This design was run with modified .lib files in place of the original ASAP7 PDK's. Gate delays, capacitances and power were changed (see the excerpt below), so these are not the results of the original ASAP7. The PDK's .lef, .gds and wire RC files are unchanged.

**config.mk**
```make
export PLATFORM = asap7
export DESIGN_NAME = reorder_buffer_flat
export DESIGN_NICKNAME = d
export VERILOG_FILES = /design/src/rtl/rob_pkg.sv /design/src/rtl/reorder_buffer_if.sv /design/src/rtl/rob_retire_sel.sv /design/src/rtl/reorder_buffer.sv /design/src/flat_wrapper.sv
export SDC_FILE = /design/constraint.sdc
export NUM_CORES = 1
export LEC_CHECK = 0
export ABC_AREA = 1
export BC_NLDM_LIB_FILES = /design/modified/asap7sc7p5t_AO_RVT_FF_nldm_211120.lib /design/modified/asap7sc7p5t_INVBUF_RVT_FF_nldm_220122.lib /design/modified/asap7sc7p5t_OA_RVT_FF_nldm_211120.lib /design/modified/asap7sc7p5t_SIMPLE_RVT_FF_nldm_211120.lib /design/modified/asap7sc7p5t_SEQ_RVT_FF_nldm_220123.lib
export BUFFER_PORTS_ARGS = -buffer_cell BUFx2_ASAP7_75t_R
export CORE_MARGIN = 1
export CORE_UTILIZATION = 40
export CORNER = BC
export CTS_CLUSTER_SIZE = 20
export DETAILED_ROUTE_END_ITERATION = 8
export SLEW_MARGIN = 40
export SYNTH_ARGS = -nofsm -noshare
export SYNTH_HDL_FRONTEND = slang
export SYNTH_SLANG_ARGS = --single-unit
export TNS_END_PERCENT = 10
```
**constraint.sdc**
```tcl
# times in ps, capacitances in fF
create_clock -name clk -period 518 [get_ports clk]
set_input_delay 77.7 -clock clk [delete_from_list [all_inputs] [get_ports clk]]
set_output_delay 77.7 -clock clk [all_outputs]
set_load 1 [all_outputs]
```
**src/rtl/rob_pkg.sv**
```systemverilog
// Shared reorder-buffer parameters and the per-entry record.
// The entry keeps dr_p and pc alongside the retire bookkeeping for trace visibility.
package rob_pkg;
    localparam int ROB_DEPTH = 16;
    localparam int IDX_W     = 4;
    localparam int PTR_W     = IDX_W + 1;
    localparam int PREG_W    = 6;
    localparam int NUM_PREG  = 64;
    localparam int NUM_CMPL  = 3;
    localparam int RETIRE_W  = 2;

    localparam logic [PREG_W:0] NO_OLD_PREG = 7'd64;

    typedef struct packed {
        logic              valid;
        logic              done;
        logic [PREG_W-1:0] dr_p;
        logic [PREG_W:0]   old_dr;
        logic [31:0]       pc;
    } rob_entry_t;
endpackage

```
**src/rtl/reorder_buffer_if.sv**
```systemverilog
// Rename/FU-facing bus of the reorder buffer: allocation, completion and retire.
interface reorder_buffer_if;
    import rob_pkg::*;

    logic                      alloc_valid;
    logic [PREG_W-1:0]         alloc_dr_p;
    logic [PREG_W:0]           alloc_old_dr;
    logic [31:0]               alloc_pc;
    logic [IDX_W-1:0]          rob_num;
    logic                      rob_full;
    logic                      rob_empty;
    logic [NUM_CMPL-1:0]       cmpl_valid;
    logic [NUM_CMPL*IDX_W-1:0] cmpl_idx;
    logic [NUM_PREG-1:0]       retire_from_ROB;
    logic [1:0]                retire_cnt;

    modport master (
        output alloc_valid, alloc_dr_p, alloc_old_dr, alloc_pc,
        output cmpl_valid, cmpl_idx,
        input  rob_num, rob_full, rob_empty, retire_from_ROB, retire_cnt
    );

    modport slave (
        input  alloc_valid, alloc_dr_p, alloc_old_dr, alloc_pc,
        input  cmpl_valid, cmpl_idx,
        output rob_num, rob_full, rob_empty, retire_from_ROB, retire_cnt
    );
endinterface

```
**src/rtl/rob_retire_sel.sv**
```systemverilog
// Picks the in-order run of valid+done entries starting at head, up to RETIRE_W.
module rob_retire_sel
    import rob_pkg::*;
(
    input  logic [IDX_W-1:0]     head_idx,
    input  logic [ROB_DEPTH-1:0] valid_vec,
    input  logic [ROB_DEPTH-1:0] done_vec,
    output logic [1:0]           ret_n,
    output logic [RETIRE_W-1:0]  ret_en
);
    logic             stop;
    logic [IDX_W-1:0] slot_idx;

    always_comb begin
        ret_n    = '0;
        ret_en   = '0;
        stop     = 1'b0;
        slot_idx = '0;
        for (int s = 0; s < RETIRE_W; s++) begin
            slot_idx = head_idx + IDX_W'(s);
            if (!stop && valid_vec[slot_idx] && done_vec[slot_idx]) begin
                ret_en[s] = 1'b1;
                ret_n     = ret_n + 2'd1;
            end else begin
                stop = 1'b1;
            end
        end
    end
endmodule

```
**src/rtl/reorder_buffer.sv**
```systemverilog
// In-order reorder buffer: allocates at tail, marks done from FU tags, retires
// from head and pulses the freed previous mappings back to Rename.
module reorder_buffer
    import rob_pkg::*;
(
    input  logic            clk,
    input  logic            rstn,
    reorder_buffer_if.slave rob_bus
);
    rob_entry_t           rob_q [ROB_DEPTH];
    logic [PTR_W-1:0]     head_q;
    logic [PTR_W-1:0]     tail_q;
    logic [IDX_W-1:0]     head_idx;
    logic [IDX_W-1:0]     tail_idx;
    logic [ROB_DEPTH-1:0] valid_vec;
    logic [ROB_DEPTH-1:0] done_vec;
    logic [1:0]           ret_n;
    logic [RETIRE_W-1:0]  ret_en;
    logic [NUM_PREG-1:0]  free_vec;
    logic [NUM_PREG-1:0]  retire_vec_q;
    logic [1:0]           retire_cnt_q;
    logic [IDX_W-1:0]     free_idx;
    logic [PREG_W:0]      free_old;
    logic                 full;
    logic                 do_alloc;

    assign head_idx = head_q[IDX_W-1:0];
    assign tail_idx = tail_q[IDX_W-1:0];
    assign full     = (head_idx == tail_idx) && (head_q[IDX_W] != tail_q[IDX_W]);
    assign do_alloc = rob_bus.alloc_valid && !full;

    assign rob_bus.rob_num         = tail_idx;
    assign rob_bus.rob_full        = full;
    assign rob_bus.rob_empty       = (head_q == tail_q);
    assign rob_bus.retire_from_ROB = retire_vec_q;
    assign rob_bus.retire_cnt      = retire_cnt_q;

    always_comb begin
        valid_vec = '0;
        done_vec  = '0;
        for (int i = 0; i < ROB_DEPTH; i++) begin
            valid_vec[i] = rob_q[i].valid;
            done_vec[i]  = rob_q[i].done;
        end
    end

    rob_retire_sel u_retire_sel (
        .head_idx  (head_idx),
        .valid_vec (valid_vec),
        .done_vec  (done_vec),
        .ret_n     (ret_n),
        .ret_en    (ret_en)
    );

    // preg 0 and the "no previous mapping" tag never go back to the free pool
    always_comb begin
        free_vec = '0;
        free_idx = '0;
        free_old = '0;
        for (int s = 0; s < RETIRE_W; s++) begin
            free_idx = head_idx + IDX_W'(s);
            free_old = rob_q[free_idx].old_dr;
            if (ret_en[s] && free_old != NO_OLD_PREG && free_old != '0)
                free_vec[free_old[PREG_W-1:0]] = 1'b1;
        end
    end

    // Retiring entries are already done, so clearing after the completion
    // updates is safe; the allocated slot is never a retiring one (full blocks it).
    always_ff @(posedge clk or negedge rstn) begin
        if (!rstn) begin
            for (int i = 0; i < ROB_DEPTH; i++)
                rob_q[i] <= '0;
            head_q       <= '0;
            tail_q       <= '0;
            retire_vec_q <= '0;
            retire_cnt_q <= '0;
        end else begin
            for (int k = 0; k < NUM_CMPL; k++) begin
                if (rob_bus.cmpl_valid[k] && rob_q[rob_bus.cmpl_idx[k*IDX_W +: IDX_W]].valid)
                    rob_q[rob_bus.cmpl_idx[k*IDX_W +: IDX_W]].done <= 1'b1;
            end
            for (int s = 0; s < RETIRE_W; s++) begin
                if (ret_en[s]) begin
                    rob_q[head_idx + IDX_W'(s)].valid <= 1'b0;
                    rob_q[head_idx + IDX_W'(s)].done  <= 1'b0;
                end
            end
            if (do_alloc)
                rob_q[tail_idx] <= '{valid:  1'b1,
                                     done:   1'b0,
                                     dr_p:   rob_bus.alloc_dr_p,
                                     old_dr: rob_bus.alloc_old_dr,
                                     pc:     rob_bus.alloc_pc};
            head_q       <= head_q + PTR_W'(ret_n);
            tail_q       <= tail_q + PTR_W'(do_alloc);
            retire_vec_q <= free_vec;
            retire_cnt_q <= ret_n;
        end
    end
endmodule

```
**src/flat_wrapper.sv**
```systemverilog
// flat-port wrapper written by rule: the top's interface ports become plain ports
module reorder_buffer_flat import rob_pkg::*;
  (clk, rstn, rob_bus_alloc_valid, rob_bus_alloc_dr_p, rob_bus_alloc_old_dr, rob_bus_alloc_pc, rob_bus_cmpl_valid, rob_bus_cmpl_idx, rob_bus_rob_num, rob_bus_rob_full, rob_bus_rob_empty, rob_bus_retire_from_ROB, rob_bus_retire_cnt);
  reorder_buffer_if rob_bus_i ();
  input  logic clk;
  input  logic rstn;
  input wire logic [$bits(rob_bus_i.alloc_valid)-1:0] rob_bus_alloc_valid;
  input wire logic [$bits(rob_bus_i.alloc_dr_p)-1:0] rob_bus_alloc_dr_p;
  input wire logic [$bits(rob_bus_i.alloc_old_dr)-1:0] rob_bus_alloc_old_dr;
  input wire logic [$bits(rob_bus_i.alloc_pc)-1:0] rob_bus_alloc_pc;
  input wire logic [$bits(rob_bus_i.cmpl_valid)-1:0] rob_bus_cmpl_valid;
  input wire logic [$bits(rob_bus_i.cmpl_idx)-1:0] rob_bus_cmpl_idx;
  output wire logic [$bits(rob_bus_i.rob_num)-1:0] rob_bus_rob_num;
  output wire logic [$bits(rob_bus_i.rob_full)-1:0] rob_bus_rob_full;
  output wire logic [$bits(rob_bus_i.rob_empty)-1:0] rob_bus_rob_empty;
  output wire logic [$bits(rob_bus_i.retire_from_ROB)-1:0] rob_bus_retire_from_ROB;
  output wire logic [$bits(rob_bus_i.retire_cnt)-1:0] rob_bus_retire_cnt;
  assign rob_bus_i.alloc_valid = rob_bus_alloc_valid;
  assign rob_bus_i.alloc_dr_p = rob_bus_alloc_dr_p;
  assign rob_bus_i.alloc_old_dr = rob_bus_alloc_old_dr;
  assign rob_bus_i.alloc_pc = rob_bus_alloc_pc;
  assign rob_bus_i.cmpl_valid = rob_bus_cmpl_valid;
  assign rob_bus_i.cmpl_idx = rob_bus_cmpl_idx;
  assign rob_bus_rob_num = rob_bus_i.rob_num;
  assign rob_bus_rob_full = rob_bus_i.rob_full;
  assign rob_bus_rob_empty = rob_bus_i.rob_empty;
  assign rob_bus_retire_from_ROB = rob_bus_i.retire_from_ROB;
  assign rob_bus_retire_cnt = rob_bus_i.retire_cnt;
  reorder_buffer u_core (.clk(clk), .rstn(rstn), .rob_bus(rob_bus_i));
endmodule
```
**asap7_excerpts/config.mk**
```make
# Some lines of asap7/config.mk
# The design's config.mk overrides what is set with ?=.
export DONT_USE_CELLS          = *x1p*_ASAP7* *xp*_ASAP7*
export DONT_USE_CELLS          += SDF* ICG*
export IO_PLACER_H             ?= M4
export IO_PLACER_V             ?= M5
export MIN_ROUTING_LAYER       ?= M2
export MIN_CLK_ROUTING_LAYER   ?= M4
export MAX_ROUTING_LAYER       ?= M7
```
**asap7_excerpts/tech.lef**
```lef
# Some lines of asap7/lef/asap7_tech_1x_201209.lef
LAYER M1
  TYPE ROUTING ;
  DIRECTION VERTICAL ;
  PITCH 0.036 ;
  WIDTH 0.018 ;
END M1
LAYER M2
  TYPE ROUTING ;
  DIRECTION HORIZONTAL ;
  WIDTH 0.018 ;
  PITCH 0.045 0.036 ;
END M2
LAYER M3
  TYPE ROUTING ;
  DIRECTION VERTICAL ;
  PITCH 0.036 ;
  WIDTH 0.018 ;
END M3
LAYER M4
  TYPE ROUTING ;
  DIRECTION HORIZONTAL ;
  PITCH 0.048 ;
  WIDTH 0.024 ;
END M4
LAYER M5
  TYPE ROUTING ;
  DIRECTION VERTICAL ;
  PITCH 0.048 ;
  WIDTH 0.024 ;
END M5
LAYER M6
  TYPE ROUTING ;
  DIRECTION HORIZONTAL ;
  PITCH 0.064 ;
  WIDTH 0.032 ;
END M6
LAYER M7
  TYPE ROUTING ;
  DIRECTION VERTICAL ;
  PITCH 0.064 ;
  WIDTH 0.032 ;
  TYPE ROUTING ;
  DIRECTION VERTICAL ;
END M7
# Some lines of asap7/lef/asap7sc7p5t_28_R_1x_220121a.lef
SITE asap7sc7p5t
  CLASS CORE ;
  SIZE 0.054 BY 0.270 ;
END asap7sc7p5t
```
**asap7_excerpts/setRC.tcl**
```tcl
# Some lines of asap7/setRC.tcl
# kohm/um and fF/um, for estimates until the routed wires are extracted.
set_layer_rc -layer M2 -resistance 4.62311E-02 -capacitance 1.84542E-01
set_layer_rc -layer M3 -resistance 3.63251E-02 -capacitance 1.53955E-01
set_layer_rc -layer M4 -resistance 2.03083E-02 -capacitance 1.89434E-01
set_layer_rc -layer M5 -resistance 1.93005E-02 -capacitance 1.71593E-01
set_layer_rc -layer M6 -resistance 1.18619E-02 -capacitance 1.76146E-01
set_layer_rc -layer M7 -resistance 1.25311E-02 -capacitance 1.47030E-01
set_wire_rc -signal -resistance 3.23151E-02 -capacitance 1.73323E-01
set_wire_rc -clock -resistance 5.13971E-02 -capacitance 1.44549E-01
```
**asap7_excerpts/modified/cells.lib**
```liberty
/* modified .lib: these are not the original PDK's values */
/* Excerpt of the modified library that the flow read. It holds, for a selection of cell families,
   the type with the most total area after synthesis of the first run. Some cells of the worst setup
   path after layout of the first run are included. Some of that path's arcs have their delay table,
   with only the index points near the path's slews and loads. Where several tables fit an arc's
   edges, the slowest sets its delay; tables that set no delay on this path are left out. Further
   tables are examples, with their first few index points only. All files have the units and
   conditions of the first. Other cells, attributes and tables are omitted. */
/* /design/modified/asap7sc7p5t_AO_RVT_FF_nldm_211120.lib (modified) */
library (asap7sc7p5t_AO_RVT_FF_nldm_211120) {
  delay_model : table_lookup;
  capacitive_load_unit (1,ff);
  leakage_power_unit : "1pW";
  time_unit : "1ps";
  voltage_unit : "1V";
  nom_voltage : 0.77;
  lu_table_template (delay_template_7x7_x1) {
    variable_1 : input_net_transition;
    variable_2 : total_output_net_capacitance;
  }
  power_lut_template (power_template_7x7_x1) {
    variable_1 : input_transition_time;
    variable_2 : total_output_net_capacitance;
  }
  cell (AOI22x1_ASAP7_75t_R) {
    area : 0.1458;
    leakage_power () {
      value : 95.7083;
    }
    pin (Y) {
      direction : output;
      function : "(!A1 * !B1) + (!A1 * !B2) + (!A2 * !B1) + (!A2 * !B2)";
      max_capacitance : 46.08;
      timing () {
        related_pin : "B2";
        timing_sense : negative_unate;
        timing_type : combinational;
        when : "(!A1 * A2 * B1)";
        cell_rise (delay_template_7x7_x1) {
          index_1 ("80, 160, 320");
          index_2 ("0.72, 1.44");
          values ( \
            "20.5269, 24.2334", \
            "26.9182, 31.5328", \
            "36.1303, 42.3364" \
          );
        }
      }
      internal_power () {
        related_pin : "B2";
        when : "(!A1 * !A2 * B1)";
        rise_power (power_template_7x7_x1) {
          index_1 ("5, 10, 20");
          index_2 ("0.72, 1.44, 2.88");
          values ( \
            "0.716762, 0.725867, 0.734982", \
            "0.702382, 0.711747, 0.722217", \
            "0.693073, 0.697804, 0.709264" \
          );
        }
      }
    }
    pin (A1) {
      direction : input;
      capacitance : 1.06703;
    }
    pin (A2) {
      direction : input;
      capacitance : 1.18811;
    }
    pin (B1) {
      direction : input;
      capacitance : 0.981839;
    }
    pin (B2) {
      direction : input;
      capacitance : 1.11122;
    }
  }
}
/* /design/modified/asap7sc7p5t_INVBUF_RVT_FF_nldm_220122.lib (modified) */
library (asap7sc7p5t_INVBUF_RVT_FF_nldm_211120) {
  lu_table_template (delay_template_7x7_x1) {
    variable_1 : input_net_transition;
    variable_2 : total_output_net_capacitance;
  }
  cell (BUFx2_ASAP7_75t_R) {
    area : 0.0729;
    leakage_power () {
      value : 53.9267;
    }
    pin (Y) {
      direction : output;
      function : "A";
      max_capacitance : 92.16;
    }
    pin (A) {
      direction : input;
      capacitance : 0.54819;
    }
  }
  cell (BUFx6f_ASAP7_75t_R) {
    area : 0.1458;
    pin (Y) {
      direction : output;
      function : "A";
      max_capacitance : 184.32;
      timing () {
        related_pin : "A";
        timing_sense : positive_unate;
        timing_type : combinational;
        cell_fall (delay_template_7x7_x1) {
          index_1 ("10, 20, 40");
          index_2 ("46.08, 92.16");
          values ( \
            "38.5276, 60.5846", \
            "42.2445, 64.3039", \
            "48.0138, 70.0698" \
          );
        }
      }
    }
    pin (A) {
      direction : input;
      capacitance : 1.2665;
    }
  }
  cell (INVx1_ASAP7_75t_R) {
    area : 0.04374;
    leakage_power () {
      value : 40.7702;
    }
    pin (Y) {
      direction : output;
      function : "!A";
      max_capacitance : 46.08;
    }
    pin (A) {
      direction : input;
      capacitance : 0.820459;
    }
  }
  cell (INVx3_ASAP7_75t_R) {
    area : 0.0729;
    pin (Y) {
      direction : output;
      function : "!A";
      max_capacitance : 92.16;
      timing () {
        related_pin : "A";
        timing_sense : negative_unate;
        timing_type : combinational;
        cell_rise (delay_template_7x7_x1) {
          index_1 ("10, 20, 40");
          index_2 ("2.88, 5.76, 11.52");
          values ( \
            "11.8076, 16.224, 24.6994", \
            "15.4373, 21.2306, 30.2169", \
            "20.6374, 28.4332, 40.2354" \
          );
        }
      }
    }
    pin (A) {
      direction : input;
      capacitance : 2.35134;
    }
  }
}
/* /design/modified/asap7sc7p5t_OA_RVT_FF_nldm_211120.lib (modified) */
library (asap7sc7p5t_OA_RVT_FF_nldm_211120) {
  lu_table_template (delay_template_7x7_x1) {
    variable_1 : input_net_transition;
    variable_2 : total_output_net_capacitance;
  }
  cell (OAI21x1_ASAP7_75t_R) {
    area : 0.11664;
    leakage_power () {
      value : 54.9448;
    }
    pin (Y) {
      direction : output;
      function : "(!A1 * !A2) + (!B)";
      max_capacitance : 46.08;
      timing () {
        related_pin : "A1";
        timing_sense : negative_unate;
        timing_type : combinational;
        cell_rise (delay_template_7x7_x1) {
          index_1 ("5, 10, 20");
          index_2 ("0.72, 1.44, 2.88");
          values ( \
            "15.3244, 19.1755, 26.6265", \
            "18.3503, 22.141, 29.6147", \
            "23.4002, 28.0887, 36.0946" \
          );
        }
      }
    }
    pin (A1) {
      direction : input;
      capacitance : 1.06572;
    }
    pin (A2) {
      direction : input;
      capacitance : 0.927871;
    }
    pin (B) {
      direction : input;
      capacitance : 1.18585;
    }
  }
}
/* /design/modified/asap7sc7p5t_SIMPLE_RVT_FF_nldm_211120.lib (modified) */
library (asap7sc7p5t_SIMPLE_RVT_FF_nldm_250407) {
  lu_table_template (delay_template_7x7) {
    variable_1 : input_net_transition;
    variable_2 : total_output_net_capacitance;
  }
  power_lut_template (power_template_7x7) {
    variable_1 : input_transition_time;
    variable_2 : total_output_net_capacitance;
  }
  cell (AND2x2_ASAP7_75t_R) {
    area : 0.08748;
    cell_leakage_power : 111.495;
    leakage_power () {
      value : 111.495;
    }
    pin (Y) {
      direction : output;
      function : "(A * B)";
      max_capacitance : 92.16;
      timing () {
        related_pin : "A";
        timing_sense : positive_unate;
        timing_type : combinational;
        cell_rise (delay_template_7x7) {
          index_1 ("5, 10, 20");
          index_2 ("1.44, 2.88, 5.76");
          values ( \
            "24.1887, 28.3305, 35.4752", \
            "25.8032, 29.9411, 37.0763", \
            "28.6846, 32.8444, 40.0008" \
          );
        }
      }
    }
    pin (A) {
      direction : input;
      capacitance : 0.492008;
    }
    pin (B) {
      direction : input;
      capacitance : 0.502;
    }
  }
  cell (NAND2x1_ASAP7_75t_R) {
    area : 0.08748;
    cell_leakage_power : 79.5949;
    leakage_power () {
      value : 79.5949;
    }
    pin (Y) {
      direction : output;
      function : "(!A) + (!B)";
      max_capacitance : 46.08;
      timing () {
        related_pin : "B";
        timing_sense : negative_unate;
        timing_type : combinational;
        cell_rise (delay_template_7x7) {
          index_1 ("40, 80");
          index_2 ("0.72, 1.44, 2.88");
          values ( \
            "23.0604, 29.3927, 39.4421", \
            "31.5718, 39.9097, 53.0837" \
          );
        }
      }
    }
    pin (A) {
      direction : input;
      capacitance : 1.02503;
    }
    pin (B) {
      direction : input;
      capacitance : 1.02652;
    }
  }
  cell (NOR2x1_ASAP7_75t_R) {
    area : 0.08748;
    cell_leakage_power : 39.4507;
    leakage_power () {
      value : 39.4507;
    }
    pin (Y) {
      direction : output;
      function : "(!A * !B)";
      max_capacitance : 46.08;
      timing () {
        related_pin : "A";
        timing_sense : negative_unate;
        timing_type : combinational;
        cell_rise (delay_template_7x7) {
          index_1 ("10, 20");
          index_2 ("0.72, 1.44, 2.88");
          values ( \
            "8.98815, 11.1773, 15.3472", \
            "10.7514, 13.3614, 17.9949" \
          );
        }
      }
      internal_power () {
        related_pin : "B";
        rise_power (power_template_7x7) {
          index_1 ("5, 10, 20");
          index_2 ("0.72, 1.44, 2.88");
          values ( \
            "0.670194, 0.685682, 0.698139", \
            "0.652973, 0.665818, 0.682745", \
            "0.649931, 0.656448, 0.667243" \
          );
        }
      }
    }
    pin (A) {
      direction : input;
      capacitance : 0.958707;
    }
    pin (B) {
      direction : input;
      capacitance : 0.971687;
    }
  }
  cell (OR2x2_ASAP7_75t_R) {
    area : 0.08748;
    cell_leakage_power : 79.0313;
    leakage_power () {
      value : 79.0313;
    }
    pin (Y) {
      direction : output;
      function : "(A) + (B)";
      max_capacitance : 92.16;
      timing () {
        related_pin : "A";
        timing_sense : positive_unate;
        timing_type : combinational;
        cell_rise (delay_template_7x7) {
          index_1 ("5, 10, 20");
          index_2 ("1.44, 2.88, 5.76");
          values ( \
            "23.2824, 27.1216, 33.8895", \
            "25.8264, 29.6556, 36.436", \
            "30.621, 34.45, 41.2126" \
          );
        }
      }
    }
    pin (A) {
      direction : input;
      capacitance : 0.671719;
    }
    pin (B) {
      direction : input;
      capacitance : 0.669289;
    }
  }
  cell (TIEHIx1_ASAP7_75t_R) {
    area : 0.04374;
    cell_leakage_power : 1.09835;
    leakage_power () {
      value : 1.09835;
    }
    pin (H) {
      direction : output;
      function : "1";
    }
  }
  cell (XOR2x2_ASAP7_75t_R) {
    area : 0.16038;
    cell_leakage_power : 209.768;
    leakage_power () {
      value : 209.768;
    }
    pin (Y) {
      direction : output;
      function : "(A * !B) + (!A * B)";
      max_capacitance : 92.16;
      timing () {
        related_pin : "A";
        timing_sense : non_unate;
        timing_type : combinational;
        cell_rise (delay_template_7x7) {
          index_1 ("5, 10");
          index_2 ("1.44, 2.88, 5.76");
          values ( \
            "28.6345, 31.8392, 37.2945", \
            "30.4534, 33.6632, 39.1175" \
          );
        }
      }
    }
    pin (A) {
      direction : input;
      capacitance : 0.876327;
    }
    pin (B) {
      direction : input;
      capacitance : 0.951931;
    }
  }
}
/* /design/modified/asap7sc7p5t_SEQ_RVT_FF_nldm_220123.lib (modified) */
library (asap7sc7p5t_SEQ_RVT_FF_nldm_220123) {
  lu_table_template (delay_template_7x7) {
    variable_1 : input_net_transition;
    variable_2 : total_output_net_capacitance;
  }
  power_lut_template (passive_power_template_7x1) {
    variable_1 : input_transition_time;
  }
  cell (DFFASRHQNx1_ASAP7_75t_R) {
    area : 0.37908;
    leakage_power () {
      value : 146.817;
    }
    pin (QN) {
      direction : output;
      function : "IQN";
      max_capacitance : 46.08;
      timing () {
        related_pin : "CLK";
        timing_sense : non_unate;
        timing_type : rising_edge;
        cell_rise (delay_template_7x7) {
          index_1 ("5, 10, 20");
          index_2 ("2.88, 5.76");
          values ( \
            "84.7389, 102.45", \
            "87.5351, 105.242", \
            "92.4902, 110.203" \
          );
        }
      }
    }
    pin (CLK) {
      direction : input;
      capacitance : 0.568562;
      internal_power () {
        when : "(!D * !RESETN * !SETN * !QN)";
        rise_power (passive_power_template_7x1) {
          index_1 ("5, 10, 20");
          values ( \
            "0.311085, 0.306584, 0.302224" \
          );
        }
      }
    }
    pin (D) {
      direction : input;
      capacitance : 0.704475;
    }
    pin (RESETN) {
      direction : input;
      capacitance : 0.907287;
    }
    pin (SETN) {
      direction : input;
      capacitance : 1.31584;
    }
    ff (IQN,IQNN) {
      clear : "!SETN";
      clocked_on : "CLK";
      next_state : "!D";
      preset : "!RESETN";
    }
  }
}
```
Results with the modified .lib:
Word level (Yosys, flattened, before mapping):

Index checks and enable logic that the tools add are counted.

* register bits after elaboration: 828
* bits in latches: 0
* memory bits (writable): 0
* memory bits (read-only): 0
* input bits: 63
* output and inout port bits: 72
* memories kept: 0

* add/subtract/negate cells: 4
* $mul: 0
* div/mod/pow operators: 0
* magnitude comparators: 18
* equality and inequality tests: 5
* shift operators: 0
* multiplexer cells: 63
* bitwise gates (word level): 7
* reduce and logical (&&, ||, !) cells: 23

Operators by type and width (number)
* 752-bit bitwise mux: 8
* 752-bit 2-to-1 mux: 6
* 47-bit demux with 4-bit select: 8
* 47-bit binary-select mux with 4-bit select: 5
* 47-bit 2-to-1 mux: 9
* 46-bit 2-to-1 mux: 5
* 39-bit 2-to-1 mux: 4
* 64-bit 2-to-1 mux: 2
* 64-bit OR: 1
* 5-bit greater-or-equal comparator (second input constant): 6
* 5-bit by 1-bit < comparator with 1-bit output (second input constant): 6
* 4-bit inverter with 5-bit output: 6
* 1-bit logical AND: 20
* 1-bit binary-select mux with 4-bit select: 4
* 6-bit by 7-bit < comparator with 1-bit output (second input constant): 2
* 7-bit inequality test (second input constant): 2
* 7-bit nonzero test: 2
* 1-bit demux with 6-bit select: 2
* 6-bit by 1-bit greater-or-equal comparator with 1-bit output (second input constant): 2
* 4-bit by 5-bit < comparator with 1-bit output (second input constant): 2
* 1-bit 2-to-1 mux: 9
* 5-bit by 1-bit adder with 5-bit output: 1
* 5-bit by 2-bit adder with 5-bit output: 1
* 5-bit == test: 1
* 6 further kinds: 6

Logic depth before layout (Yosys ltp):

Gate-level depths: netlist of the first run.

* depth after elaboration: 19
* depth in mapped cells: 16
* gate-level depth less buffers: 13

By module:

A second synthesis of the first run with hierarchy kept.

* cell total of the unflattened synthesis: 1654
* area total of the unflattened synthesis: 213.655 um2

Modules (own cells, without submodules)
* reorder_buffer: instances 1, cells an instance 1531, area an instance 200.606 um2
* rob_retire_sel: instances 1, cells an instance 123, area an instance 13.049 um2

Worst setup path after synthesis of the first run:

Ideal clock, no wire load.

* kind: flip-flop to flip-flop
* from: register u_core.head_q[0]
* to: register u_core.rob_q (netlist bit u_core.done_vec[14])
* arrival time: 402.4 ps
* required time: 490.5 ps
* path slack: 88.1 ps
* cell stages (with the launch flop): 15
* buffers on the path: 3
* period minus slack after synthesis: 429.9 ps
* path through: DFFASRHQNx1 -> INVx3 -> BUFx6f -> NOR2x2 -> BUFx3 -> AOI22x1 -> AOI21x1 -> NOR2x1 -> AOI22x1 -> BUFx4f -> NAND2x1 -> INVx1 -> AOI22x1 -> INVx1 -> NOR2x1

* longest elaborated chain between the ends: 12
* elaborated cells between the ends (all ways): 40
* classes of those cells: 1 x add/sub; 4 x order compare; 1 x eq/ne; 24 x mux; 2 x bitwise; 8 x reduce/logical

RTL lines
* from (decl): RTL line reorder_buffer.sv:11 `logic [PTR_W-1:0] head_q;`
* from (signal assigned): RTL line reorder_buffer.sv:95 `head_q <= head_q + PTR_W'(ret_n);`
* parallel branches: the longest is 11 deep, another holds 5-bit greater-or-equal comparator
* 752-bit 2-to-1 mux *: RTL line reorder_buffer.sv:89 `if (do_alloc)`
* to (signal, indexed assignment): RTL line reorder_buffer.sv:90 `rob_q[tail_idx] <= '{valid: 1'b1,`
* to (decl): RTL line reorder_buffer.sv:10 `rob_entry_t rob_q [ROB_DEPTH];`

Every way passes the cells marked *. The select of a mux whose other input is x is not followed.

Final worst setup path of the first run:

* from: register u_core.head_q[0]
* to: register u_core.rob_q (netlist bit u_core.done_vec[11])

Same word-level chain as after synthesis.

The excerpt's cells in the synthesized netlist of the first run:

Cells by type
* DFFASRHQNx1: number 203, area of all instances 76.953 um2
* NOR2x1: number 277, area of all instances 24.232 um2
* AOI22x1: number 116, area of all instances 16.913 um2
* INVx1: number 269, area of all instances 11.766 um2
* NAND2x1: number 44, area of all instances 3.849 um2
* BUFx2: number 46, area of all instances 3.353 um2
* AND2x2: number 27, area of all instances 2.362 um2
* XOR2x2: number 10, area of all instances 1.604 um2
* BUFx6f: number 9, area of all instances 1.312 um2
* OAI21x1: number 3, area of all instances 0.350 um2
* INVx3: number 3, area of all instances 0.219 um2
* OR2x2: number 1, area of all instances 0.087 um2
* TIEHIx1: number 1, area of all instances 0.044 um2
* other types (22): number 537, area of all instances 64.269 um2
* all cells: number 1546, area of all instances 207.313 um2

Slew, load and delay along the final worst setup path of the first run:

Extracted parasitics: loads include the wires, and delays are computed at the effective capacitance, not at the whole load.

* kind: flip-flop to flip-flop
* clock arrival at the launching flip-flop: 77.1 ps

Arc by arc
* DFFASRHQNx1: pins CLK->QN, edges rise->rise, input wire delay 0.0 ps, input transition 16.5 ps, load capacitance 3.85 fF, arc delay 96.4 ps
* BUFx3: pins A->Y, edges rise->rise, input wire delay 0.8 ps, input transition 62.0 ps, load capacitance 7.40 fF, arc delay 33.8 ps
* NOR2x2: pins A->Y, edges rise->fall, input wire delay 0.8 ps, input transition 23.9 ps, load capacitance 5.32 fF, arc delay 19.0 ps
* BUFx6f: pins A->Y, edges fall->fall, input wire delay 0.3 ps, input transition 24.3 ps, load capacitance 48.01 fF, arc delay 30.5 ps
* AOI22x1: pins B2->Y, edges fall->rise, input wire delay 35.2 ps, input transition 119.4 ps, load capacitance 1.19 fF, arc delay 26.4 ps
* AOI21x1: pins A1->Y, edges rise->fall, input wire delay 0.1 ps, input transition 31.7 ps, load capacitance 1.20 fF, arc delay 14.1 ps
* NOR2x1: pins A->Y, edges fall->rise, input wire delay 0.1 ps, input transition 19.6 ps, load capacitance 1.68 fF, arc delay 13.9 ps
* AOI22x1: pins B2->Y, edges rise->fall, input wire delay 0.3 ps, input transition 18.5 ps, load capacitance 9.34 fF, arc delay 31.3 ps
* BUFx3: pins A->Y, edges fall->fall, input wire delay 2.5 ps, input transition 57.6 ps, load capacitance 13.45 fF, arc delay 41.5 ps
* INVx3: pins A->Y, edges fall->rise, input wire delay 0.3 ps, input transition 34.6 ps, load capacitance 8.50 fF, arc delay 31.0 ps
* NOR2x2: pins A->Y, edges rise->fall, input wire delay 1.9 ps, input transition 43.1 ps, load capacitance 12.58 fF, arc delay 34.7 ps
* NAND2x1: pins B->Y, edges fall->rise, input wire delay 1.7 ps, input transition 48.0 ps, load capacitance 1.71 fF, arc delay 33.4 ps
* NAND2x1: pins B->Y, edges rise->fall, input wire delay 0.1 ps, input transition 38.4 ps, load capacitance 1.20 fF, arc delay 19.0 ps
* NOR2x1: pins B->Y, edges fall->rise, input wire delay 0.1 ps, input transition 25.1 ps, load capacitance 0.75 fF, arc delay 10.9 ps

* arrival time: 557.3 ps
* required time: 568.5 ps
* path slack: 11.2 ps

Results with the modified .lib:
==> flow_summary.yaml, run 1 <==
worst_setup_path:
  cp_data_arrival_time_ps: 557
  cp_top_family: "buffers and inverters"
  start_kind: "register"
  startpoint: "u_core.head_q[0]$_DFF_PN0_"
  crit_buf_inv: 4
  critical_path.max_stage_delay_ps: 96
  crit_type: "register to register"
  crit_chain: "BUFx3, NOR2x2, BUFx6f, AOI22x1, AOI21x1, NOR2x1, AOI22x1, BUFx3, INVx3, NOR2x2, NAND2x1, NAND2x1, NOR2x1"
  slowest_stage: "DFFASRHQNx1"
  path_max_fanout: 35
  r2r_start: "u_core.head_q[0]$_DFF_PN0_"
  required_ps: 569
  cp-end-kind: "register"
sta:
  max_freq_ghz: 1.97
  max_slew_margin: 0.515
  holdWs_ps: 12.9
  drv_slew: 0
  hold_viol_final: 0
  finalCritPeriodShare: 0.978
  timing.final.ws_setup_ps: 11.2
  rsz0062_at_grt: "no"
  setup_violations: 0
  period_needed_ps: 507
  worst_pin_slew_ps: 155
  tns_ps: 0
  finalClockSkew_ps: 8.21
power:
  total_power_mw: 4.51
  pwr_density_cell_nw_per_um2: 19400
  p_leak_nw: 91.4
  irDropWorstVdd_mv: 6.29
floorplanning:
  core_um2: 516
  die_h_um: 24.8
  die_w_um: 24.8
  start_util: 0.402
  fp-row-count: 84
  ios: 135
  dieArea_um2: 613
place:
  placed_area_um2: 226
  dp_hpwl_um: 3750
  portBuffers: 94
  dp_slack_ps: 9.72
  gp_congestion: 0.591
synth:
  netlist_area_um2: 207
  ys_seq_area_frac: 0.371
  ys_warn_count: 1
  syn_inst: 1546
  synth_area_per_cell_um2: 0.134
  ys_ff_latch: 203
  ys_types: 35
clock_tree:
  clkSinkCount: 203
  path_clk_slew_ps: 17
  clk_latency_ps: 80
  cts_buffers: 15
  htreeDepth: 1
  tritoncts: "done"
  cts_buffer_depth: 3
  cts_root_buffer: "BUFx8"
status:
  status: "finished, final reports clean"
routing:
  viasPerCell: 7.21
  ant_nets: 0
  firstDrtPassIters: 4
  drt_iter0_markers: 229
  wl_per_cell_um: 2.52
  vias: 14550
  drc: 0
  wirelength_um: 5080
finish:
  layout-drive-gt1-share: 0.146
  multiInputGateArea_um2: 111
  regArea_um2: 77.0
  area_growth_pct: 11.9
  nNetsFinal: 1905
  fillers: 2622
  final_area_um2: 232
  antenna_cells: 0
global_routing:
  grt.total_usage: 0.0995
  first_global_vias: 12930
  grt_max_degree: 73
  overflow: 0
  grt_pass1_wl_um: 7630
job:
  cap_violations: 0
worst_hold_path:
  hold_class: "primary input to asynchronous set/reset pin"
## timing repair
action / in CTS / in global routing
endpoints found under the hold margin: 27 / 5
setup buffers: 0 / 2
resized for setup: 0 / 1
hold buffers: 1 / 1
endpoints found under the setup margin: 0 / 14
## synth_stat cells
| cell type | instances | area (µm²) |
|---|---|---|
| AND3x1 | 21 | 1.84 |
| NAND3x2 | 2 | 0.583 |
| AND2x2 | 27 | 2.36 |
| XNOR2x2 | 6 | 0.962 |
| NAND3x1 | 4 | 0.642 |
| BUFx4f | 4 | 0.467 |
| BUFx3 | 16 | 1.40 |
| BUFx12f | 1 | 0.262 |
| AOI211x1 | 11 | 1.92 |
| NOR3x1 | 117 | 18.8 |
| AOI21x1 | 123 | 14.3 |
| INVx6 | 1 | 0.117 |
| BUFx2 | 46 | 3.35 |
| OA21x2 | 2 | 0.204 |
| XOR2x2 | 10 | 1.60 |
| TIEHIx1 | 1 | 0.0437 |
| NAND2x2 | 7 | 1.02 |
| INVx1 | 269 | 11.8 |
| NOR3x2 | 1 | 0.292 |
| NAND2x1 | 44 | 3.85 |
| BUFx4 | 2 | 0.204 |
| INVx3 | 3 | 0.219 |
| OAI21x1 | 3 | 0.350 |
| AOI221x1 | 4 | 0.816 |
| INVx2 | 11 | 0.642 |
| NOR2x1 | 277 | 24.2 |
| OR2x2 | 1 | 0.0875 |
| AOI22x1 | 116 | 16.9 |
| NOR2x2 | 18 | 2.62 |
| AO31x2 | 1 | 0.233 |
| AO22x1 | 18 | 2.36 |
| BUFx6f | 9 | 1.31 |
| DFFASRHQNx1 | 203 | 77.0 |
| TIELOx1 | 1 | 0.0437 |
| AO21x1 | 166 | 14.5 |
## power by group
group	total, mW	leakage [nW]	internal [mW]	switching [mW]
Sequential	0.994	17.5	0.779	0.215
Combinational	2.97	70.6	1.11	1.86
Clock	0.545	3.32	0.301	0.244
## layout make-up
class / count / share of cell area
Tie cell: 204 / 0.0385
Tap cell: 168 / 0.0211
Inverter: 284 / 0.0549
Multi-Input combinational cell: 979 / 0.477
Clock inverter: 7 / 0.00245
Clock buffer: 17 / 0.0198
Sequential cell: 203 / 0.332
Timing Repair Buffer: 155 / 0.0549
## final timing paths
| path | endpoint | cells after the start | slack, ps |
|---|---|---|---|
| min | u_core.rob_q[738]$_DFFE_PN0P_ | 3 | 13 |
| min reg2reg | u_core.rob_q[375]$_DFF_PN0_ | 2 | 81 |
| max reg2reg | u_core.done_vec[11]$_DFF_PN0_ | 13 | 11 |
| max | u_core.done_vec[11]$_DFF_PN0_ | 13 | 11 |
| max in group asynchronous | u_core.rob_bus.retire_from_ROB[18]$_DFF_PN0_ | 4 | 358 |
| min in group clk | u_core.rob_q[36]$_DFFE_PN0P_ | 2 | 30 |
## worst reg2reg max path: cells and delay by family, from the launching register on
| kind | cells | stage delay [ps] |
|---|---|---|
| compound gates | 3 | 107 |
| simple gates | 6 | 136 |
| buf+inv | 4 | 141 |
| flops | 1 | 96 |
## cell usage in the layout, fill, tap and decap left out, drive strengths merged
cell type | netlist | routed
AOI22 | 116 | 116
AND2 | 27 | 27
AOI221 | 4 | 4
AND3 | 21 | 21
OA21 | 2 | 2
NAND3 | 6 | 6
OAI21 | 3 | 3
OR2 | 1 | 1
AO31 | 1 | 1
AOI211 | 11 | 11
TIEHI | 1 | 203
NOR2 | 295 | 295
XNOR2 | 6 | 6
TIELO | 1 | 1
BUF | 78 | 172
AOI21 | 123 | 123
NAND2 | 51 | 51
DFFASRHQN | 203 | 203
AO22 | 18 | 18
INV | 284 | 291
NOR3 | 118 | 118
AO21 | 166 | 166
XOR2 | 10 | 10
## flip-flops by register name, summed over array words and instances (netlist names)
signal	flops
u_core.head_q	5
u_core.rob_bus.retire_cnt	2
u_core.tail_q	5
u_core.done_vec	16
u_core.rob_bus.retire_from_ROB	63
u_core.rob_q	112
## kinds of logic (layout without fill, tap and decap cells)
group                     Yosys count  count (layout)  synth area share
buffers and inverters             362             463            0.0952
DFF                               203             203             0.371
and+or+nand+nor                   519             519             0.272
other                               2             204          0.000422
AOI/OAI and AO/OA                 444             444             0.249
xor gates and xnor gates           16              16            0.0124
## metal layers
| layer | up-vias | wire length [µm] | GRT usage |
|---|---|---|---|
| M7 | - | 0 | 0 |
| M6 | 0 | 0 | 0 |
| M5 | 0 | 96 | 0.0153 |
| M4 | 91 | 483 | 0.0190 |
| M3 | 806 | 2470 | 0.199 |
| M2 | 8246 | 2030 | 0.251 |
| M1 | 5407 | - | - |
## per-stage QoR
| step | std cells | util |
|---|---|---|
| after global routing | 2017 | 0.450 |
| after global placement | 1989 | 0.439 |
| after CTS | 2014 | 0.449 |
| after floorplan | 1748 | - |
| final | 2017 | 0.450 |
| after detailed placement | 1989 | 0.439 |
Note: power is estimated with default switching activity, not from simulation.
==> run 2: changes to the inputs <==
Settings changed: RECOVER_POWER set to 100.
Results with the modified .lib:
==> run 2 against run 1 <==
The run now ends with slew limit unresolved; cell count unchanged; sequential share of layout area increased by 0.14 points; first-iteration DRC count increased by 11%; largest power group unchanged.
==> flow_summary.yaml, run 2 (same netlist as run 1, synthesis figures left out) <==
worst_setup_path:
  r2r_start: "u_core.head_q[0]$_DFF_PN0_"
  crit_buf_inv: 4
  reg2reg_slack_ps: 7
  cp_top_family: "buffers and inverters"
  slowest_stage: "DFFASRHQNx1"
  cp-end-kind: "register"
  crit_chain: "BUFx3, NOR2x2, BUFx6f, AOI22x1, AOI21x1, NOR2x1, AOI22x1, BUFx3, INVx3, NOR2x2, NAND2x1, NAND2x1, NOR2x1"
  ff2ff_path_depth: 13
  path_max_fanout: 35
  crit_type: "register to register"
  cp_data_arrival_time_ps: 562
  start_kind: "register"
  regToRegEndpoint: "u_core.done_vec[11]$_DFF_PN0_"
  critical_path.max_stage_delay_ps: 97
  required_ps: 568
floorplanning:
  die_w_um: 24.8
  dieArea_um2: 613
  core_um2: 516
  fp-row-count: 84
  die_h_um: 24.8
  start_util: 0.402
  ios: 135
sta:
  hold_viol_final: 0
  tns_ps: 0
  finalCritPeriodShare: 0.987
  drv_slew: 61
  period_needed_ps: 511
  max_slew_margin: -0.0364
  worst_pin_slew_ps: 332
  setup_violations: 0
  rsz0062_at_grt: "no"
  finalClockSkew_ps: 7.97
  timing.final.ws_setup_ps: 6.82
  max_freq_ghz: 1.96
finish:
  area_growth_pct: 11.4
  regArea_um2: 77.0
  multiInputGateArea_um2: 110
  fillers: 2644
  layout-drive-gt1-share: 0.142
  antenna_cells: 0
  final_area_um2: 231
  largest_register: "u_core.rob_q"
  layout_common_cells: "NOR2x1, INVx1, DFFASRHQNx1, TIEHIx1, AO21x1"
  nNetsFinal: 1905
  largest_register_ffs: 112
  final_common_cell: "NOR2x1"
routing:
  drt_iter0_markers: 255
  viasPerCell: 7.26
  wl_per_cell_um: 2.52
  drc: 0
  wirelength_um: 5090
  ant_nets: 0
  firstDrtPassIters: 4
  vias: 14647
place:
  placed_area_um2: 226
  dp_slack_ps: 9.72
  dp_hpwl_um: 3750
  portBuffers: 94
  gp_congestion: 0.591
clock_tree:
  tritoncts: "done"
  cts_buffer_depth: 3
  clkSinkCount: 203
  cts_buffers: 15
  cts_root_buffer: "BUFx8"
  clk_latency_ps: 79
  htreeDepth: 1
  path_clk_slew_ps: 17
global_routing:
  first_global_vias: 12930
  grt_pass1_wl_um: 7630
  grt_max_degree: 73
  grt.total_usage: 0.0995
  overflow: 0
worst_hold_path:
  hold_start: "rob_bus_alloc_old_dr[5]"
  whs_path_depth: 2
  min_to: "u_core.rob_q[742]$_DFFE_PN0P_"
  hold_class: "primary input to register"
power:
  pwr_density_cell_nw_per_um2: 19400
  total_power_mw: 4.49
  irDropWorstVdd_mv: 6.30
  p_leak_nw: 90.6
job:
  cap_violations: 0
status:
  violations: "slew limit"
  status: "complete, but fails checks"
[run 2: what timing repair did]
action / CTS / global route
setup buffers: 0 / 2
gates resized for setup: 0 / 1
endpoints found under the hold margin: 27 / 5
setup endpoints to repair: 0 / 14
hold buffers: 1 / 1
[run 2: cell type report]
type,instances,area share
multi-input cells,979,0.477
flip-flops and latches,203,0.333
inverters,284,0.0551
repair buffers,155,0.0526
tie cells,204,0.0386
well taps,168,0.0212
clock buffers,17,0.0199
clock inverters,7,0.00246
[run 2: stage by stage]
| stage | hold WS [ps] | util | cells |
|---|---|---|---|
| finish | 30.3 | 0.448 | 2017 |
| global route | 27.0 | 0.448 | 2017 |
| global placement | 77.8 | 0.439 | 1989 |
| detailed placement | 78.4 | 0.439 | 1989 |
| CTS | 4.84 | 0.449 | 2014 |
| floorplan | 46.8 | - | 1748 |
[run 2: power breakdown]
group	leakage, nW	total (mW)	internal (mW)	switching (mW)
Clock	3.32	0.546	0.301	0.245
Combinational	69.7	2.94	1.10	1.84
Sequential	17.5	0.996	0.781	0.215
[run 2: worst max-delay path by stage]
stage	startpoint	endpoint	cells past startpoint
floorplan	u_core.head_q[0]$_DFF_PN0_	u_core.done_vec[14]$_DFF_PN0_	14
global placement	u_core.head_q[0]$_DFF_PN0_	u_core.done_vec[11]$_DFF_PN0_	13
finish	u_core.head_q[0]$_DFF_PN0_	u_core.done_vec[11]$_DFF_PN0_	13
detailed placement	u_core.head_q[0]$_DFF_PN0_	u_core.done_vec[11]$_DFF_PN0_	13
CTS	u_core.head_q[0]$_DFF_PN0_	u_core.done_vec[11]$_DFF_PN0_	13
global route	u_core.head_q[0]$_DFF_PN0_	u_core.done_vec[11]$_DFF_PN0_	13
[run 2: per-layer routing]
metal  track usage  vias up  share of wire  wire length (µm)
M6               0        0              0                 0
M7               0        -              0                 0
M2           0.251     8310           0.40              2030
M5          0.0153        0          0.019                99
M4          0.0190       92          0.095               483
M1               -     5407              -                 -
M3           0.199      838           0.49              2470
==> run 3: changes to the inputs <==
Settings changed: CORE_ASPECT_RATIO set to 0.9.
Results with the modified .lib:
==> run 3 against run 2 <==
The run now ends clean; highest routed layer unchanged; first-iteration DRC count decreased by 0.39%; clock power decreased by 1%; combinational power increased by 3%; sequential share of layout area decreased by 0.098 points; critical path depth unchanged; setup slack improved by 14 ps; global-route usage about the same; final area increased by 0.30%; largest cell class unchanged.
==> flow_summary.yaml, run 3 (same netlist as run 1, synthesis figures left out) <==
status:
  status: "finished, final reports clean"
global_routing:
  grt.total_usage: 0.0994
  grt_pass1_wl_um: 7700
  overflow: 0
  first_global_vias: 13316
  grt_max_degree: 65
routing:
  drc: 0
  top_layer_used: "M5"
  vias: 14787
  m4_length_um: 464
  drt_iter0_markers: 254
  ant_nets: 0
  m3WireLength_um: 2480
  wirelength_um: 5060
  wl_m2_um: 2000
  viasPerCell: 7.33
  wl_per_cell_um: 2.51
  firstDrtPassIters: 4
finish:
  regArea_um2: 77.0
  final_util: 0.454
  fillers: 2633
  nNetsFinal: 1915
  area_growth_pct: 11.8
  layout_common_cells: "NOR2x1, INVx1, DFFASRHQNx1, TIEHIx1, AO21x1"
  antenna_cells: 0
  multiInputGateArea_um2: 110
  largest_register_ffs: 112
  final_cells: 2016
  layout-drive-gt1-share: 0.147
  largest_register: "u_core.rob_q"
  final_common_cell: "NOR2x1"
sta:
  hold_viol_final: 0
  finalCritPeriodShare: 0.959
  worst_pin_slew_ps: 315
  tns_ps: 0
  max_freq_ghz: 2.01
  setup_violations: 0
  drv_slew: 0
  period_needed_ps: 497
  max_slew_margin: 0.0144
  finalClockSkew_ps: 7.67
  rsz0062_at_grt: "no"
power:
  power.switching_mw: 2.30
  seqPwrFrac: 0.218
  swShare: 0.503
  p_leak_nw: 91.1
  comb_power_share: 0.663
  total_power_mw: 4.56
  pwr_density_cell_nw_per_um2: 19700
  irDropWorstVdd_mv: 6.73
  power_frac_clock: 0.118
  intPower_mw: 2.27
place:
  portBuffers: 94
  dp.cells: 1993
  dp_hpwl_um: 3710
  gp_congestion: 0.581
worst_setup_path:
  cp_data_arrival_time_ps: 550
  path_max_fanout: 21
  required_ps: 571
  cp-end-kind: "register"
  crit_type: "register to register"
  start_kind: "register"
clock_tree:
  htreeDepth: 1
  cts_buffer_depth: 3
  cts_root_buffer: "BUFx8"
  tritoncts: "done"
  cts_buffers: 14
  path_clk_slew_ps: 17
  clkSinkCount: 203
  clk_latency_ps: 78
floorplanning:
  die_h_um: 23.6
  die_w_um: 26.0
  fp-row-count: 79
  ios: 135
  start_util: 0.406
  core_um2: 510
  dieArea_um2: 613
job:
  cap_violations: 0
worst_hold_path:
  hold_class: "primary input to register"
run 3: changes by cell type in the layout (fill, tap and decap cells not counted), moves of 2 or more:
cell	before	now
NOR2x1	282	279
BUFx2	120	117
BUFx3	29	41
NOR2x2	13	16
BUFx6f	6	8
INVx4	3	0
run 3: path summary, 6_finish.rpt:
kind	end	startpoint	depth (start not counted)	slack, ps
min	u_core.rob_q[600]$_DFFE_PN0P_	rob_bus_alloc_old_dr[4]	2	28
max reg2reg	u_core.done_vec[11]$_DFF_PN0_	u_core.head_q[1]$_DFF_PN0_	13	21
min reg2reg	u_core.rob_q[375]$_DFF_PN0_	u_core.rob_q[375]$_DFF_PN0_	2	81
max	u_core.done_vec[11]$_DFF_PN0_	u_core.head_q[1]$_DFF_PN0_	13	21
max in group asynchronous	u_core.rob_bus.retire_from_ROB[29]$_DFF_PN0_	rstn	3	270
min in group asynchronous	u_core.rob_q[362]$_DFFE_PN0P_	rstn	2	29
run 3: metrics by stage:
| step | hold slack, ps | setup WS (ps) | cell area [µm²] |
|---|---|---|---|
| final | 28.2 | 21.1 | 232 |
| after detailed placement | 80.6 | 30.9 | 227 |
| after CTS | 7.47 | 24.3 | 233 |
| after floorplan | 46.8 | 88.1 | 216 |
| after global routing | 26.2 | 2.58 | 232 |
| after global placement | 80.0 | 33.6 | 227 |
run 3: layer usage:
layer,GRT usage,vias up
M7,0,-
M5,0.0156,0
M2,0.251,8365
M4,0.0160,115
M6,0,0
M1,-,5427
M3,0.202,880
run 3: what timing repair did:
action,in CTS,in global routing
endpoints found under the hold margin,24,0
setup buffers,0,0
hold buffers,1,0
resized for setup,0,0
run 3: area by class of cell:
cell class | count | area share
multi-input combinational | 979 | 0.475
sequential | 203 | 0.332
timing repair buffer | 166 | 0.0573
inverter | 284 | 0.0550
tie | 204 | 0.0385
clock buffer | 19 | 0.0208
tap | 158 | 0.0199
clock inverter | 3 | 0.000881
run 3: worst max-delay path: stages, from the launching register on:
cell and delay (ps):
DFFASRHQNx1 80, BUFx6f 38, INVx6 21, NOR2x2 46, AOI22x1 26, AOI21x1 12, NOR2x1 13, AOI22x1 30
BUFx3 41, INVx3 28, NOR2x1 49, NAND2x1 43, NAND2x1 19, NOR2x1 11
run 3: power groups by stage:
stage                     logic [mW]  registers, mW  clock network (mW)
final                           3.03          0.996               0.540
after global routing            3.16           1.01               0.564
after CTS                       3.05          0.996               0.548
after detailed placement        3.04           1.01                   0
after global placement          3.02           1.01                   0
after floorplan                 2.57          0.981                   0
